==> config.mk <==
export PLATFORM = ihp-sg13g2
export DESIGN_NAME = alu_sequencer
export DESIGN_NICKNAME = d
export VERILOG_FILES = /design/src/rtl/alu_sequencer.sv
export SDC_FILE = /design/constraint.sdc
export NUM_CORES = 1
export LEC_CHECK = 0
export BUFFER_PORTS_ARGS = -buffer_cell sg13g2_buf_2
export CAP_MARGIN = 15
export CORE_ASPECT_RATIO = 0.5
export CORE_MARGIN = 22
export CORE_UTILIZATION = 45
export CTS_BUF_LIST = sg13g2_buf_16
export DETAILED_ROUTE_END_ITERATION = 16
export PLACE_DENSITY = 0.78
export SYNTH_ARGS = -nofsm -noshare
export SYNTH_HDL_FRONTEND = slang
export SYNTH_SLANG_ARGS = --single-unit
==> constraint.sdc <==
create_clock -name clk -period 4.2 [get_ports clk]
set_input_delay 0.21 -clock clk [delete_from_list [all_inputs] [get_ports clk]]
set_output_delay 0.21 -clock clk [all_outputs]
set_load 0.01 [all_outputs]
==> src/rtl/alu_sequencer.sv <==
// alu_sequencer: multi-cycle controller that feeds an external combinational ALU
// from a 4-entry register file and writes the captured result back.
module alu_sequencer #(
    parameter int unsigned DATA_W = 8
) (
    input  logic              clk,
    input  logic              rst,
    input  logic              instr_valid,
    output logic              instr_ready,
    input  logic [7:0]        instr,
    input  logic              ld_en,
    output logic              ld_ready,
    input  logic [1:0]        ld_addr,
    input  logic [DATA_W-1:0] ld_data,
    input  logic [1:0]        rd_addr,
    output logic [DATA_W-1:0] rd_data,
    output logic [DATA_W-1:0] alu_a,
    output logic [DATA_W-1:0] alu_b,
    output logic [1:0]        alu_opc,
    input  logic [DATA_W-1:0] alu_out,
    output logic [DATA_W-1:0] result,
    output logic              zero,
    output logic              done
);

    localparam int unsigned NUM_REGS = 4;
    localparam int unsigned INSTR_W  = 8;

    localparam logic [1:0] S_IDLE = 2'd0;
    localparam logic [1:0] S_READ = 2'd1;
    localparam logic [1:0] S_EXEC = 2'd2;
    localparam logic [1:0] S_WB   = 2'd3;

    logic [1:0]                         state_q,   state_d;
    logic [INSTR_W-1:0]                 instr_q,   instr_d;
    logic [NUM_REGS-1:0][DATA_W-1:0]    regs_q,    regs_d;
    logic [DATA_W-1:0]                  alu_a_q,   alu_a_d;
    logic [DATA_W-1:0]                  alu_b_q,   alu_b_d;
    logic [1:0]                         alu_opc_q, alu_opc_d;
    logic [DATA_W-1:0]                  result_q,  result_d;
    logic                               zero_q,    zero_d;

    // Status decoded purely from state; rd_data is a direct register-file read.
    assign instr_ready = (state_q == S_IDLE);
    assign ld_ready    = (state_q == S_IDLE);
    assign done        = (state_q == S_WB);
    assign rd_data     = regs_q[rd_addr];
    assign alu_a       = alu_a_q;
    assign alu_b       = alu_b_q;
    assign alu_opc     = alu_opc_q;
    assign result      = result_q;
    assign zero        = zero_q;

    // Next-state and datapath update; loads and writeback live in disjoint states.
    always_comb begin
        state_d   = state_q;
        instr_d   = instr_q;
        regs_d    = regs_q;
        alu_a_d   = alu_a_q;
        alu_b_d   = alu_b_q;
        alu_opc_d = alu_opc_q;
        result_d  = result_q;
        zero_d    = zero_q;
        case (state_q)
            S_IDLE: begin
                if (ld_en) begin
                    regs_d[ld_addr] = ld_data;
                end
                if (instr_valid) begin
                    instr_d = instr;
                    state_d = S_READ;
                end
            end
            S_READ: begin
                alu_a_d   = regs_q[instr_q[3:2]];
                alu_b_d   = regs_q[instr_q[1:0]];
                alu_opc_d = instr_q[7:6];
                state_d   = S_EXEC;
            end
            S_EXEC: begin
                result_d = alu_out;
                state_d  = S_WB;
            end
            S_WB: begin
                regs_d[instr_q[5:4]] = result_q;
                zero_d               = (result_q == '0);
                state_d              = S_IDLE;
            end
            default: begin
                state_d = S_IDLE;
            end
        endcase
    end

    // State and datapath registers; reset drops any in-flight instruction.
    always_ff @(posedge clk or posedge rst) begin
        if (rst) begin
            state_q   <= S_IDLE;
            instr_q   <= '0;
            regs_q    <= '0;
            alu_a_q   <= '0;
            alu_b_q   <= '0;
            alu_opc_q <= '0;
            result_q  <= '0;
            zero_q    <= 1'b0;
        end else begin
            state_q   <= state_d;
            instr_q   <= instr_d;
            regs_q    <= regs_d;
            alu_a_q   <= alu_a_d;
            alu_b_q   <= alu_b_d;
            alu_opc_q <= alu_opc_d;
            result_q  <= result_d;
            zero_q    <= zero_d;
        end
    end

endmodule

==> qor.txt, run 1 <==
======================================================================================================
Worst path arrival time .................................................................      1.32 ns
Iteration-0 DRC Markers .................................................................          134
Die Y ...................................................................................       128 um
Starting density of the core ............................................................        0.475
Global-route usage over all layers ......................................................       0.0687
Share of total power in sequential cells ................................................        0.474
Unrepaired setup endpoints after global routing .........................................           no
Int Pwr .................................................................................      2.48 mW
Required time reported for the critical path endpoint ...................................      4.28 ns
Diode insertion count for antenna repair ................................................            0
Placed cell count .......................................................................          351
Yosys top cell by area .................................................................. sg13g2_dfrbpq_1
Average routed wire per standard cell ...................................................      35.6 um
Number of instances resized during post-cts repair ......................................            0
Critical path origin ....................................................................   state_q[0]
Failing checks .......................................................................... max-fanout violations
Largest stage delay on the critical path ................................................      0.21 ns
Share of the synthesized area in the top cell type ......................................        0.539
RR Startpoint ...........................................................................   state_q[0]
Top cell family by delay on the critical path ........................................... simple AND/OR/NAND/NOR gates
Post-route DRC ..........................................................................            0
Transition time of the tightest slew-check pin ..........................................     0.355 ns
# Taps ..................................................................................            0
Final setup viols .......................................................................            0
Clock transition at the register clock pins on the worst setup and hold paths after CTS .      0.02 ns
Outcome ................................................................................. finished with violations
LEAKAGE .................................................................................       411 nW
Area delta synth->final .................................................................        23.2%
First-pass DRT Iterations ...............................................................            4
Cell-by-cell listing of the critical path ............................................... or2_1 -> nor3_2 -> buf_1 -> or2_2 -> o21ai_1
Hold/Removal Path Class .................................................................       in2reg
Number of max-slew violations in the final report .......................................            0
Cell count after synthesis ..............................................................          271
Number of port buffers ..................................................................           69
Fmax ....................................................................................      808 MHz
Number of max-fanout violations in the final report .....................................            1
Hold Startpoint .........................................................................     instr[6]
Net count, final ........................................................................          402
Clock tree skew after final layout ......................................................   0.00728 ns
Clock group share of total power ........................................................        0.248
Switching pwr ...........................................................................     0.821 mW
Pin count of the biggest net entering global routing ....................................           17
Placer's final routability congestion estimate ..........................................        0.554
Average cell area after synthesis .......................................................    23.2 um^2
Max transition margin ...................................................................        0.859
Total clock buffers created by CTS ......................................................           17
Flip-flop and latch count after synthesis ...............................................           69
# fillers ...............................................................................          638
Share of layout cells above drive strength 1 ............................................        0.256
Via density per instance ................................................................         6.83
Number of sinks handled by clock tree synthesis .........................................           69
Slowest cell on the critical path ....................................................... sg13g2_dfrbpq_1
Buffer depth of the longest clock path ..................................................            2
Area of the die .........................................................................  0.0269 mm^2
Worst hold margin .......................................................................     0.189 ns
Switching share of power ................................................................        0.249
Post-cts hold buffer count ..............................................................            0
Cell Count, Final, Fillers Out ..........................................................          379
Combinational Power Share ...............................................................        0.277
Placement Cell Area ..................................................................... 0.00690 mm^2
Total grt overflow ......................................................................            0
Die outline width .......................................................................       211 um
Clock latency of the later-clocked register in the worst-skew pair ......................      0.21 ns
First-pass GRT wire length ..............................................................     20300 um
CP max FO ...............................................................................            8
Fin Setup TNS ...........................................................................         0 ns
Power density over cell area ............................................................  427 mW/mm^2
Number of global-route vias before repair ...............................................         2675
Ports ...................................................................................           70
Netlist Area Pre-Place .................................................................. 0.00628 mm^2
Placed wire-length estimate .............................................................     10200 um
TritonCTS clock tree ....................................................................         done
Min Clock Period, post-route ............................................................      1.24 ns
Post-layout total power .................................................................      3.30 mW
Area of the core ........................................................................  0.0132 mm^2
Total non-filler cell area in the finished layout ....................................... 0.00773 mm^2
Synthesis Warnings ......................................................................            1
Number of failing hold endpoints at the final stage .....................................            0
Type of destination of the critical path ................................................    flip-flop
CTS root buffer ......................................................................... sg13g2_buf_16
Max-cap violation count .................................................................            0
Proportion of synthesized chip area in sequential cells .................................        0.539
Critical Path Source Type ...............................................................    flip-flop
WS Path Type ............................................................................      reg2reg
Number of buffers inserted to repair setup after CTS ....................................            0
Number of antenna violations at the first check in global routing .......................            0
Number of nets still failing antenna checks after routing ...............................            0
Number of vias in the routed layout .....................................................         2590
Sum of buffers and inverters on the critical path .......................................            1
Number of core rows .....................................................................           21
Number of distinct library cells after synthesis ........................................           19
Worst IR Drop VDD .......................................................................      13.4 mV
Syn Nets ................................................................................          303
Period utilisation layout ...............................................................        0.295
Largest cells by area after synthesis ................................................... sg13g2_dfrbpq_1 (54%), sg13g2_mux4_1 (15%), sg13g2_mux2_1 (9.8%)
Wire length reported by the detailed router .............................................     13500 um
H-tree Lvls .............................................................................            4
======================================================================================================
## synthesized netlist by cell type, drive strengths merged
library cell	number
inv	30
nor2b	1
mux4	24
dfrbpq	69
nor3	8
nand2	5
or2	4
nor4	2
buf	16
o21ai	33
nand2b	11
mux2	34
nor2	2
a22oi	32
## registers in the layout (all words and copies together) (netlist names)
signal / count
state_q: 2
alu_b: 8
regs_q: 32
zero: 1
alu_opc: 2
alu_a: 8
instr_q: 8
result: 8
## stage by stage
step,utilization,setup WS [ns]
floorplan,-,2.58
global placement,0.522,3.01
detailed placement,0.522,2.98
CTS,0.585,2.98
global route,0.585,2.90
finish,0.585,2.96
## cell families after synthesis
group,count (synthesis),synth area share
flops,69,0.539
mux,58,0.244
simple gates,33,0.0569
compound gates,65,0.103
buf+inv,46,0.0575
## layer usage
layer | routed length, um | up-vias | track usage
Metal1 | - | 1296 | -
Metal3 | 6090 | 91 | 0.110
Metal2 | 6900 | 1203 | 0.172
Metal4 | 494 | 0 | 0.000513
Metal5 | 0 | - | 0
## cells in the final DEF, fill, tap and decap left out
cell,synthesis,routed
sg13g2_dfrbpq_1,69,69
sg13g2_mux2_1,34,34
sg13g2_nand2b_1,11,11
sg13g2_nand2_2,2,2
sg13g2_nor2_1,2,2
sg13g2_buf_16,0,17
sg13g2_nand2_1,3,3
sg13g2_or2_2,1,1
sg13g2_mux4_1,24,24
sg13g2_buf_1,6,27
sg13g2_buf_2,5,69
sg13g2_inv_1,30,41
sg13g2_nor3_2,8,8
sg13g2_o21ai_1,33,33
sg13g2_nor4_1,2,2
sg13g2_a22oi_1,32,32
sg13g2_or2_1,3,3
sg13g2_nor2b_1,1,1
## path summary, 6_finish.rpt
| path | cells past startpoint | end | slack, ns |
|---|---|---|---|
| setup / recovery | 5 | regs_q[15] | 2.96 |
| hold / removal | 2 | instr_q[6] | 0.19 |
| setup reg to reg | 5 | regs_q[15] | 2.96 |
| hold reg to reg | 2 | zero | 0.28 |
| max in group asynchronous | 5 | alu_b[4] | 3.20 |
| min in group asynchronous | 3 | regs_q[1] | 0.48 |
## area by class of cell
type	count	area, um^2	share of cell area
timing repair buffer	96	822	0.106
clock buffer	17	771	0.0997
sequential	69	3380	0.437
inverter	30	163	0.0211
clock inverter	11	59.9	0.00774
multi-input combinational	156	2540	0.328
## power by group through the flow
stage	clock, mW	sequential [mW]	combinational [mW]
2_1_floorplan	0	1.51	0.667
3_3_place_gp	0	1.55	0.897
3_5_place_dp	0	1.56	0.917
4_1_cts	0.824	1.57	0.927
5_1_grt	0.849	1.60	0.986
6_report	0.820	1.56	0.916
(Power assumes the default switching activity.)
==> run 2: changes to the inputs <==
- PLACE_DENSITY: 0.78 -> 0.81
- clock period: 4.2 -> 1.1 ns (I/O delays scaled with it)
==> run 2 against run 1 <==
  * The run still ends with max-fanout violations unresolved
  * Sequential power rose to 3.9 times the previous value
  * Via count grew 4.8%
  * Final cell count is 3.2% higher
  * Register-to-register slack lost 2.9 ns
  * Setup slack got worse by 2.9 ns
  * Clock power increased to 3.9 times the previous value
  * First-iteration DRC count is 83% higher
  * Core utilization grew 1.6 points
  * Combinational power rose to 4.0 times the previous value
  * Critical path depth did not move
  * Hold slack lost 0.16 ns
==> qor.txt, run 2 (synthesis results as in run 1) <==
======================================================================================================
Total grt overflow ......................................................................            0
Number of failing hold endpoints at the final stage .....................................            0
Number of cells on the worst reg-to-reg path ............................................            5
First-pass GRT wire length ..............................................................     20900 um
Unrepaired setup endpoints after global routing .........................................          yes
Placed wire-length estimate .............................................................     10300 um
Total clock buffers created by CTS ......................................................           17
Number of antenna violations at the first check in global routing .......................            0
Biggest register ........................................................................       regs_q
TritonCTS clock tree ....................................................................         done
H-tree Lvls .............................................................................            4
Die Y ...................................................................................       128 um
Post-route DRC ..........................................................................            0
Power density over cell area ............................................................ 1620 mW/mm^2
Area of the die .........................................................................  0.0269 mm^2
First-pass DRT Iterations ...............................................................            4
Critical Path Source Type ...............................................................    flip-flop
Placer's final routability congestion estimate ..........................................        0.545
Average routed wire per standard cell ...................................................      36.1 um
Clock transition at the register clock pins on the worst setup and hold paths after CTS .      0.02 ns
Worst IR Drop VDD .......................................................................      9.39 mV
Hold/Removal Path Class .................................................................       in2reg
Number of port buffers ..................................................................           69
LEAKAGE .................................................................................       404 nW
Fmax ....................................................................................      928 MHz
Failing checks .......................................................................... max-fanout violations
Max-cap violation count .................................................................            0
Worst Hold Depth ........................................................................            2
Cell Count, Final, Fillers Out ..........................................................          391
Outcome ................................................................................. finished with violations
CP max FO ...............................................................................            7
Die outline width .......................................................................       211 um
Required time reported for the critical path endpoint ...................................      1.18 ns
Number of flip-flops under the largest register name ....................................           32
Hold Startpoint .........................................................................   alu_out[3]
Number of nets still failing antenna checks after routing ...............................            0
Post-layout worst setup margin ..........................................................    0.0227 ns
Number of max-fanout violations in the final report .....................................            1
Net count, final ........................................................................          414
Number of vias in the routed layout .....................................................         2714
# Taps ..................................................................................            0
Post-layout total power .................................................................      12.8 mW
Type of destination of the critical path ................................................    flip-flop
WS Path Type ............................................................................      reg2reg
Clock latency of the later-clocked register in the worst-skew pair ......................      0.22 ns
Min Clock Period, post-route ............................................................      1.08 ns
Global-route usage over all layers ......................................................       0.0705
Share of layout cells above drive strength 1 ............................................        0.302
Most frequent standard cell in the layout excluding fill and tap cells .................. sg13g2_buf_2
Setup WS pre-CTS ........................................................................    0.0341 ns
Number of core rows .....................................................................           21
Number of max-slew violations in the final report .......................................            0
Reg-to-reg slack, setup .................................................................      0.02 ns
Worst reg2reg path endpoint .............................................................   regs_q[26]
CTS root buffer ......................................................................... sg13g2_buf_16
Via density per instance ................................................................         6.94
Max transition margin ...................................................................        0.905
Pin count of the biggest net entering global routing ....................................           17
Final setup viols .......................................................................            0
Transition time of the tightest slew-check pin ..........................................     0.238 ns
Most used cells in the layout excluding fill and tap cells .............................. sg13g2_buf_2 (81), sg13g2_dfrbpq_1 (69), sg13g2_inv_1 (40), sg13g2_mux2_1 (34), sg13g2_o21ai_1 (33)
Number of global-route vias before repair ...............................................         2792
Diode insertion count for antenna repair ................................................            0
Clock tree skew after final layout ......................................................    0.0121 ns
Worst path arrival time .................................................................      1.16 ns
Hold path endpoint ......................................................................    result[3]
Area of the core ........................................................................  0.0132 mm^2
Iteration-0 DRC Markers .................................................................          245
Number of sinks handled by clock tree synthesis .........................................           69
Wire length reported by the detailed router .............................................     14100 um
Area delta synth->final .................................................................        26.6%
Period utilisation layout ...............................................................        0.979
Starting density of the core ............................................................        0.475
RR Startpoint ...........................................................................   state_q[0]
Final core utilization ..................................................................        0.601
Buffer depth of the longest clock path ..................................................            2
Ports ...................................................................................           70
Fin Setup TNS ...........................................................................         0 ns
Placed cell count .......................................................................          357
======================================================================================================
## run 2: changes by cell type in the layout (fill, tap and decap cells not counted), sizes merged
cell | previous run | this run
buf | 113 | 124
dlygate4sd3 | 0 | 1
## run 2: routing by layer
metal	GRT usage	part of all wire	wire (um)	vias up
Metal4	0.00462	0.056	789	2
Metal5	0	0.00057	8	-
Metal2	0.174	0.50	7040	1273
Metal3	0.112	0.44	6260	117
Metal1	-	-	-	1322
## run 2: layout make-up
type / count / area, um^2
Clock buffer: 17 / 771
Timing Repair Buffer: 108 / 1030
Sequential cell: 69 / 3380
Fill cell: 607 / 5270
Clock inverter: 11 / 59.9
Inverter: 30 / 165
Multi-Input combinational cell: 156 / 2540
## run 2: where the power goes
group	switching (mW)	internal (mW)
registers	0.868	5.15
logic	1.47	2.19
clock network	0.901	2.25
## run 2: repair_timing
item	4_1_cts	5_1_grt
endpoints found under the setup margin	0	20
hold buffers	0	1
gates resized for setup	0	9
endpoints found under the hold margin	0	1
setup buffers	0	5
## run 2: how the worst max path moves through the flow
stage,from,to,cells past startpoint
2_1_floorplan,state_q[0],regs_q[10],6
3_3_place_gp,state_q[0],alu_opc[1],3
3_5_place_dp,state_q[0],regs_q[20],5
4_1_cts,state_q[0],regs_q[19],5
5_1_grt,state_q[0],regs_q[30],5
6_report,state_q[0],regs_q[26],5
## run 2: critical path, cell delays in order, from the launching register on
cell             delay [ns]
sg13g2_dfrbpq_1        0.22
sg13g2_or2_1           0.20
sg13g2_nor3_2          0.21
sg13g2_buf_2           0.18
sg13g2_a22oi_1         0.08
sg13g2_o21ai_1         0.06
## run 2: stage by stage
stage | hold slack, ns | instance area, um^2
floorplan | 0.163 | 6280
global placement | 0.244 | 7030
detailed placement | 0.246 | 7030
CTS | 0.0202 | 7870
global route | 0.00437 | 7950
finish | 0.0338 | 7950
